`config.mk`:
```
export PLATFORM = ihp-sg13g2
export DESIGN_NAME = icache_fill_server
export DESIGN_NICKNAME = d
export VERILOG_FILES = /design/src/rtl/icache_fill_server.sv
export SDC_FILE = /design/constraint.sdc
export NUM_CORES = 1
export LEC_CHECK = 0
export BUFFER_PORTS_ARGS = -buffer_cell sg13g2_buf_4
export CORE_MARGIN = 22
export CORE_UTILIZATION = 40
export CTS_CLUSTER_SIZE = 5
export DETAILED_ROUTE_END_ITERATION = 12
export HOLD_SLACK_MARGIN = 0.12
export PLACE_DENSITY_LB_ADDON = 0.2
export RECOVER_POWER = 25
export SYNTH_ARGS = -nofsm -noshare
export SYNTH_HDL_FRONTEND = slang
export SYNTH_SLANG_ARGS = --single-unit
```
`constraint.sdc`:
```
create_clock -name clock -period 3.1 [get_ports clock]
set_clock_uncertainty 0.1 [all_clocks]
set_input_delay 0.31 -clock clock [delete_from_list [all_inputs] [get_ports clock]]
set_output_delay 0.31 -clock clock [all_outputs]
set_load 0.01 [all_outputs]
```
`src/rtl/icache_fill_server.sv`:
```
// icache_fill_server
// Memory-side responder for instruction-cache line misses. Miss requests
// (at most one outstanding per thread) are queued in arrival order and
// served one at a time on the main-memory read port. Each filled line is
// returned tagged with its requesting thread. Requests at or above
// ADDR_LIMIT are answered with a bus error and never reach memory.
//
// Ports:
//   clock, reset          system clock, asynchronous active-high reset
//   req_valid_miss        miss request strobe (one cycle per request)
//   req_addr_miss         miss physical address
//   req_thread_id_miss    requesting thread
//   mem_req_valid/addr    line-aligned read request to memory
//   mem_req_ready         memory accepts the request this cycle
//   mem_rsp_valid/data    one-cycle read data return
//   rsp_valid_miss        one-cycle fill response strobe
//   rsp_thread_id         thread the response belongs to
//   rsp_data_miss         filled line (zero on bus error)
//   rsp_bus_error         response carries a bus error
//   pending_thr           per-thread outstanding-request flags
//   err_dup               sticky duplicate-request error
module icache_fill_server #(
  parameter int                    NUM_THREADS      = 4,
  parameter int                    THR_ID_WIDTH     = 2,
  parameter int                    ADDR_WIDTH       = 20,
  parameter int                    LINE_WIDTH       = 128,
  parameter int                    LINE_OFFSET_BITS = 4,
  parameter logic [ADDR_WIDTH-1:0] ADDR_LIMIT       = 20'h80000
) (
  input  logic                    clock,
  input  logic                    reset,
  input  logic                    req_valid_miss,
  input  logic [ADDR_WIDTH-1:0]   req_addr_miss,
  input  logic [THR_ID_WIDTH-1:0] req_thread_id_miss,
  output logic                    mem_req_valid,
  output logic [ADDR_WIDTH-1:0]   mem_req_addr,
  input  logic                    mem_req_ready,
  input  logic                    mem_rsp_valid,
  input  logic [LINE_WIDTH-1:0]   mem_rsp_data,
  output logic                    rsp_valid_miss,
  output logic [THR_ID_WIDTH-1:0] rsp_thread_id,
  output logic [LINE_WIDTH-1:0]   rsp_data_miss,
  output logic                    rsp_bus_error,
  output logic [NUM_THREADS-1:0]  pending_thr,
  output logic                    err_dup
);

  localparam int CNT_W = THR_ID_WIDTH + 1;

  typedef enum logic [1:0] {IDLE, ISSUE, WAIT, RESP} state_t;

  state_t state, state_nxt;

  // Queue storage and bookkeeping
  logic [THR_ID_WIDTH-1:0] q_thr  [NUM_THREADS];
  logic [ADDR_WIDTH-1:0]   q_addr [NUM_THREADS];
  logic                    q_bad  [NUM_THREADS];
  logic [THR_ID_WIDTH-1:0] wr_ptr, rd_ptr;
  logic [CNT_W-1:0]        count;

  logic                    head_valid;
  logic [THR_ID_WIDTH-1:0] head_thr;
  logic [ADDR_WIDTH-1:0]   head_addr;
  logic                    head_bad;
  logic                    push, dup, pop;
  logic [NUM_THREADS-1:0]  pend_nxt;

  assign head_valid = (count != '0);
  assign head_thr   = q_thr[rd_ptr];
  assign head_addr  = q_addr[rd_ptr];
  assign head_bad   = q_bad[rd_ptr];

  // A thread already pending is dropped, so the queue can never overflow.
  assign push = req_valid_miss && !pending_thr[req_thread_id_miss];
  assign dup  = req_valid_miss &&  pending_thr[req_thread_id_miss];
  assign pop  = (state == RESP);

  // NOTE: queue storage has no reset; only the pointers and count decide
  // which entries are live, so stale contents after reset are harmless.
  always_ff @(posedge clock) begin
    if (push) begin
      q_thr[wr_ptr]  <= req_thread_id_miss;
      q_addr[wr_ptr] <= {req_addr_miss[ADDR_WIDTH-1:LINE_OFFSET_BITS],
                         {LINE_OFFSET_BITS{1'b0}}};
      q_bad[wr_ptr]  <= (req_addr_miss >= ADDR_LIMIT);
    end
  end

  // NOTE: every sequential assignment is non-blocking so all registers see
  // the pre-edge values of one another regardless of statement order.
  always_ff @(posedge clock or posedge reset) begin
    if (reset) begin
      wr_ptr <= '0;
      rd_ptr <= '0;
      count  <= '0;
    end else begin
      if (push) wr_ptr <= wr_ptr + THR_ID_WIDTH'(1);
      if (pop)  rd_ptr <= rd_ptr + THR_ID_WIDTH'(1);
      case ({push, pop})
        2'b10:   count <= count + CNT_W'(1);
        2'b01:   count <= count - CNT_W'(1);
        default: count <= count;
      endcase
    end
  end

  // Pop clears the head thread's flag; push sets the new thread's flag.
  // They never collide: a same-cycle re-request of the head thread still
  // sees its flag set and is treated as a duplicate.
  // NOTE: each always_comb variable gets a default first so no path leaves
  // it unassigned, which would otherwise infer a latch.
  always_comb begin
    pend_nxt = pending_thr;
    if (pop)  pend_nxt[head_thr]           = 1'b0;
    if (push) pend_nxt[req_thread_id_miss] = 1'b1;
  end

  always_ff @(posedge clock or posedge reset) begin
    if (reset) begin
      pending_thr <= '0;
      err_dup     <= 1'b0;
    end else begin
      pending_thr <= pend_nxt;
      if (dup) err_dup <= 1'b1;
    end
  end

  always_ff @(posedge clock or posedge reset) begin
    if (reset) state <= IDLE;
    else       state <= state_nxt;
  end

  always_comb begin
    state_nxt = state;
    case (state)
      IDLE:    if (head_valid) state_nxt = head_bad ? RESP : ISSUE;
      ISSUE:   if (mem_req_ready) state_nxt = WAIT;
      WAIT:    if (mem_rsp_valid) state_nxt = RESP;
      RESP:    state_nxt = IDLE;
      default: state_nxt = IDLE;
    endcase
  end

  // Response fields are staged while the head is selected in IDLE, so
  // they are already registered by the time RESP drives the strobe. The
  // head does not move until RESP, so these stay valid through the read.
  always_ff @(posedge clock or posedge reset) begin
    if (reset) begin
      mem_req_addr  <= '0;
      rsp_thread_id <= '0;
      rsp_data_miss <= '0;
      rsp_bus_error <= 1'b0;
    end else begin
      if (state == IDLE && head_valid) begin
        rsp_thread_id <= head_thr;
        rsp_bus_error <= head_bad;
        rsp_data_miss <= '0;
        if (!head_bad) mem_req_addr <= head_addr;
      end
      if (state == WAIT && mem_rsp_valid) rsp_data_miss <= mem_rsp_data;
    end
  end

  assign mem_req_valid  = (state == ISSUE);
  assign rsp_valid_miss = (state == RESP);

endmodule

```
# == Word level (Yosys, flattened, before mapping) ==
# Memories as Yosys holds them, arrays and structs flattened. A register that Yosys moved wholly into a read port is not among the register bits.
# Index checks and enable logic that the tools add are counted.
# word_totals
wordCells,65
ram_bits,76
ff_bits,165
output_inout_bits,158
mem_count,3
# op_classes
n_bitwise,4
n_lt_le_gt_ge,5
reduce_logical,13
eq_ne,8
add_sub_neg,4
mux,18
# memory_table
memory,depth,word_bits,rd,rd_clocked_by_memory_dff,write_ports,line,rtl
q_addr,4,16,1,1,1,56,logic [ADDR_WIDTH-1:0] q_addr [NUM_THREADS];
q_thr,4,2,1,0,1,55,logic [THR_ID_WIDTH-1:0] q_thr [NUM_THREADS];
q_bad,4,1,1,0,1,57,logic q_bad [NUM_THREADS];
# ops
op,n
2-to-1 mux 128 bit,2
"greater-or-equal comparator 20 bit, second input constant",1
2-to-1 mux 2 bit,4
2-to-1 mux 4 bit,2
case mux 2 bit (4 select lines),1
"== test 2 bit, second input constant",3
logical AND 1 bit,6
"less-than comparator 2 x 3 -> 1 bit, second input constant",2
case mux 3 bit (2 select lines),1
2-to-1 mux 1 bit,5
"adder 2 x 1 -> 2 bit, second input constant",2
bitwise AND 4 bit,1
demux 1 bit (select 2 bit),2
"== test 2 x 1 -> 1 bit, second input constant",2
"greater-or-equal comparator 2 x 1 -> 1 bit, second input constant",2
"inequality test 2 bit, second input constant",2
NOT 4 bit,1
OR 4 bit,1
nonzero test 2 bit,2
"adder 3 x 1 -> 3 bit, second input constant",1
AND reduction 3 bit,1
nonzero test 3 bit,1
"subtractor 3 x 1 -> 3 bit, second input constant",1
binary-select mux 1 bit (select 2 bit),1
5 further kinds,5

# == Logic depth before layout (Yosys ltp) ==
# An unclocked memory read counts as a cell.
# depth
ltp_word,10
mapped_depth,9

# == Least setup slack after synthesis ==
# No wires, ideal clock.
# synth_timing
path_kind,input -> register
from,input req_thread_id_miss[0]
to,memory q_addr[2][10] (netlist bit)
required_ns,2.878
cell_stages,9
arrival_ns,1.170
slack_ns,1.709
path_buffers,4
path_cell_list,buf_16 > mux2_1 > nor2_2 > a21o_2 > buf_8 > nand3_1 > buf_4 > buf_16 > mux2_1
# synth_between
elab_chain_len,6
# synth_lines
item,line,rtl
start: declaration,34,"input logic [THR_ID_WIDTH-1:0] req_thread_id_miss,"
binary-select mux 1 bit (select 2 bit),74,assign push = req_valid_miss && !pending_thr[req_thread_id_miss];
2-to-1 mux 1 bit (implied by the code),74,
zero test 1 bit,74,
logical AND 1 bit,74,
2-to-1 mux 1 bit,81,if (push) begin
2-to-1 mux 1 bit (implied by the code),83,"q_addr[wr_ptr] <= {req_addr_miss[ADDR_WIDTH-1:LINE_OFFSET_BITS],"
end: declaration,56,
# No other way between the ends. The select of a mux whose other input is x is not followed.

# == Final worst setup path ==
# layout_timing
from,input req_valid_miss
to,memory q_addr[0][12] (netlist bit)
# layout_between
elab_chain_len,3
# layout_lines
item,line,rtl
start: declaration,32,"input logic req_valid_miss,"
logical AND 1 bit,74,
2-to-1 mux 1 bit,81,
2-to-1 mux 1 bit (implied by the code),83,
# No other way between the ends.

==> metrics.md <==
| Metric | Value |
|---|---|
| Status | `finished clean` |
| Total global-route track usage | `between 9 and 10%` |
| Setup ws final | `1.011 ns` |
| TritonRoute pass-1 iters | `4` |
| Root buf cell | `buf_8` |
| Max-fanout violation count | `0` |
| FILL cells | `1849` |
| Critical path class | `input port to register` |
| Worst Min Path Start | `req_thread_id_miss[1]` |
| Post-route ant nets | `0` |
| Worst path slowest cell | `nor3_1` |
| Peak per-stage delay on the critical path | `0.59 ns` |
| Row count | `54` |
| GPL Wtd Cong | `0.6162` |
| Post-Synthesis Cells | `719` |
| Fin crit period | `2.089 ns` |
| Via density | `approximately 5.7` |
| # diodes | `0` |
| Flops & latches, synth | `233` |
| DRT iter0 DRCs | `348` |
| Max-Cap Viols | `0` |
| Final period util | `roughly two thirds` |
| Clock buffer count from CTS | `between 50 and 60` |
| Top delay family on crit path | `buffers and inverters` |
| Vias post-DR | `7557` |
| Metal3 wire len | `about 21 mm` |
| Die outline width | `between 200 and 300 um` |
| Hold crit path type | `input port to register` |
| Setup WS pre-CTS | `1.025 ns` |
| Cell Area, Synth | `0.01712 mm^2` |
| Share of post-route cells with drive strength above 1 | `24.87%` |
| Full die area | `between 0.06 and 0.07 mm^2` |
| Max Slew Vio Count | `0` |
| H-tree depth | `3` |
| Post-CTS Setup Inserts | `0` |
| Worst-skew pair later-pin latency | `0.31 ns` |
| Hold EP | `pending_thr[0]` |
| Distinct cells, synth | `29` |
| Largest family of logic cells by synthesized area | `multiplexers` |
| Final setup violation count | `0` |
| Pin count of the biggest net entering global routing | `9` |
| Compound-Gate Fraction of Synth Area | `8.972%` |
| RR Startpoint | `pending_thr[1]` |
| Metal4 routed WL | `about 640 um` |
| Die height | `250.9 um` |
| DP Wirelength | `31.54 mm` |
| Largest vdd supply drop | `approximately 4.8 mV` |
| Wire per inst | `33.65 um` |
| Final WL | `44.93 mm` |
| Worst-path fanout max | `8` |
| CP cell instances | `dlygate4sd3_1 > buf_4 > nor2b_2 > a21oi_1 > nor3_1 > buf_2 > mux2_1` |
| Aggregate global routing overflow | `0` |
| Synth warn | `2` |
| Cells after DPL | `between 1000 and 1500` |
| RR Endpoint | `q_addr[0][12]` |
| CTS max path bufs | `3` |
| RSZ-0062 raised after global routing | `no` |
| Fin nets | `1490` |
| Initial antenna violation count | `0` |
| XOR/XNOR Fraction of Synth Area | `less than 1%` |
| Worst setup SP type | `input port` |
| Critical path arrival | `approximately 2.2 ns` |
| Post-route DRC | `0` |
| Tap cells | `0` |
| P_leak | `between 1000 and 1500 nW` |
| Number of I/O pins | `approximately 310` |
| Initial Util | `40.63%` |
| Most used DFF post-synth | `dfrbpq_1` |
| Mapped Avg Cell Area | `23.81 um^2` |
| Critical path capture point type | `register` |
| FF-to-FF path depth | `6` |
| Setup tns final | `0 ns` |
| WP buf/inv | `3` |
| WL Metal2 | `about 23 mm` |
| R2R Setup Slk | `1.20 ns` |
| Hold path cells | `4` |
| Sequential element share of the synthesized area | `66.70%` |
| IO Port Bufs | `just over 300` |
| Critical path required time | `3.19 ns` |
| CTS sink count | `233` |
| Simple-gate share of the synthesized area | `1.877%` |
| Achievable Freq | `478.8 MHz` |
| First-pass GRT wire length | `65.46 mm` |
| Core area | `0.04213 mm^2` |
| Worst-margin pin slew | `~0.69 ns` |
| Final non-filler cell total | `1335` |
| Hold violation total from the final report | `0` |
| Cell Pwr Density | `518.0 mW/mm^2` |
| Number of global-route vias before repair | `8209` |
| Slew headroom | `72.37%` |
| Clk slew on worst S/H paths | `0.02 ns` |
| CTS tree | `done` |
| Mux share of post-synthesis cell area | `13.87%` |
| Synthesis-to-finish area growth | `55.63%` |
-- Yosys cell counts (2+ instances only) --
cell type  count  area, um^2
nand2_1       11       79.83
a21o_1         2       25.40
buf_16         3       136.1
buf_2         18       163.3
xnor2_1        6       87.09
or3_1          2       25.40
a22oi_1      129        1399
buf_4          7       101.6
nand2b_1       5       45.36
o21ai_1        6       54.43
dfrbpq_1     233       11410
nand3_1        5       45.36
nor2b_1        2       18.14
inv_1        134       729.4
nor2_1         4       29.03
buf_1         22       159.7
nor3_1         5       45.36
a21oi_1        3       27.22
mux4_1        18       685.8
mux2_1        93        1687
buf_8          3       70.76
-- registers in the layout, summed over array words and instances (netlist names) --
name           count
count              3
err_dup            1
mem_req_addr      16
pending_thr        4
q_addr            60
q_bad              4
q_thr              8
rd_ptr             2
rsp_bus_error      1
rsp_data_miss    128
rsp_thread_id      2
state              2
wr_ptr             2
-- where the power goes --
part	internal [mW]	switching [mW]
combinational	1.97	1.66
sequential	6.13	0.563
clock	2.45	1.04
total	10.5	3.26
-- routing by layer --
metal   part of all wire [%]  vias to the layer above  track usage, %
Metal5                  0.24                        -               0
Metal4                   1.4                       12          0.1761
Metal3                    47                      132           15.25
Metal2                    51                     3564           22.51
Metal1                     -                     3849               -
-- cells in the final DEF, fill, tap and decap left out, types with 5 or more instances in the layout --
cell type	count
a22oi_1	129
buf_1	113
buf_16	48
buf_4	269
buf_8	9
dfrbpq_1	233
dlygate4sd2_1	7
dlygate4sd3_1	146
inv_1	135
mux2_1	93
mux4_1	18
nand2_1	11
nand2b_1	5
nand3_1	5
nor3_1	5
o21ai_1	6
tiehi	72
xnor2_1	6
-- area by class of cell --
cell class | instances | area (um^2) | area share (%)
multi-input cells | 296 | 4316 | 16.20
clock buffers | 57 | 2390 | 8.969
tie cells | 76 | 551.6 | 2.070
inverters | 135 | 734.8 | 2.758
flip-flops and latches | 233 | 11410 | 42.84
clock inverters | 1 | 7.258 | 0.02724
repair buffers | 537 | 7229 | 27.13
-- what timing repair did --
action,4_1_cts,5_1_grt
gates resized for setup,0,0
endpoints found under the hold margin,196,0
hold buffers,146,0
-- cells by family (layout without fill, tap and decap cells) --
group,Yosys count,in the layout
flip-flops,233,233
multiplexers,111,111
XOR/XNOR,6,6
AND/OR/NAND/NOR,37,37
AO/OA/AOI/OAI,142,142
other,2,76
buffers and inverters,188,730
-- worst max path at each step --
stage	to	slack (ns)	from	cells after the start
2_1_floorplan	count[0]	1.09	reset	1
3_3_place_gp	q_addr[0][9]	1.04	req_thread_id_miss[0]	7
3_5_place_dp	q_addr[0][6]	1.02	req_thread_id_miss[0]	7
4_1_cts	q_addr[0][12]	1.05	req_valid_miss	7
5_1_grt	q_addr[0][12]	0.89	req_valid_miss	7
6_report	q_addr[0][12]	1.01	req_valid_miss	7
-- stage by stage --
| step | instance area, um^2 | total power [mW] | hold WS (ns) | util (%) |
|---|---|---|---|---|
| floorplan | 17660 | 8.402 | 0.1602 | - |
| global placement | 22070 | 10.20 | 0.1699 | 52.39 |
| detailed placement | 22070 | 10.23 | 0.1725 | 52.39 |
| CTS | 26850 | 13.86 | 0.1295 | 63.74 |
| global route | 26640 | 14.35 | 0.1415 | 63.24 |
| finish | 26640 | 13.80 | 0.1497 | 63.24 |
-- worst reg2reg max path: cells and delay by family, from the launching register on --
| family | cells | stage delay (ns) |
|---|---|---|
| and+or+nand+nor | 1 | 0.59 |
| buffers and inverters | 2 | 0.38 |
| muxes | 2 | 0.31 |
| DFF | 1 | 0.20 |
| AOI/OAI and AO/OA | 1 | 0.19 |
Power figures use the tool's default switching activity.
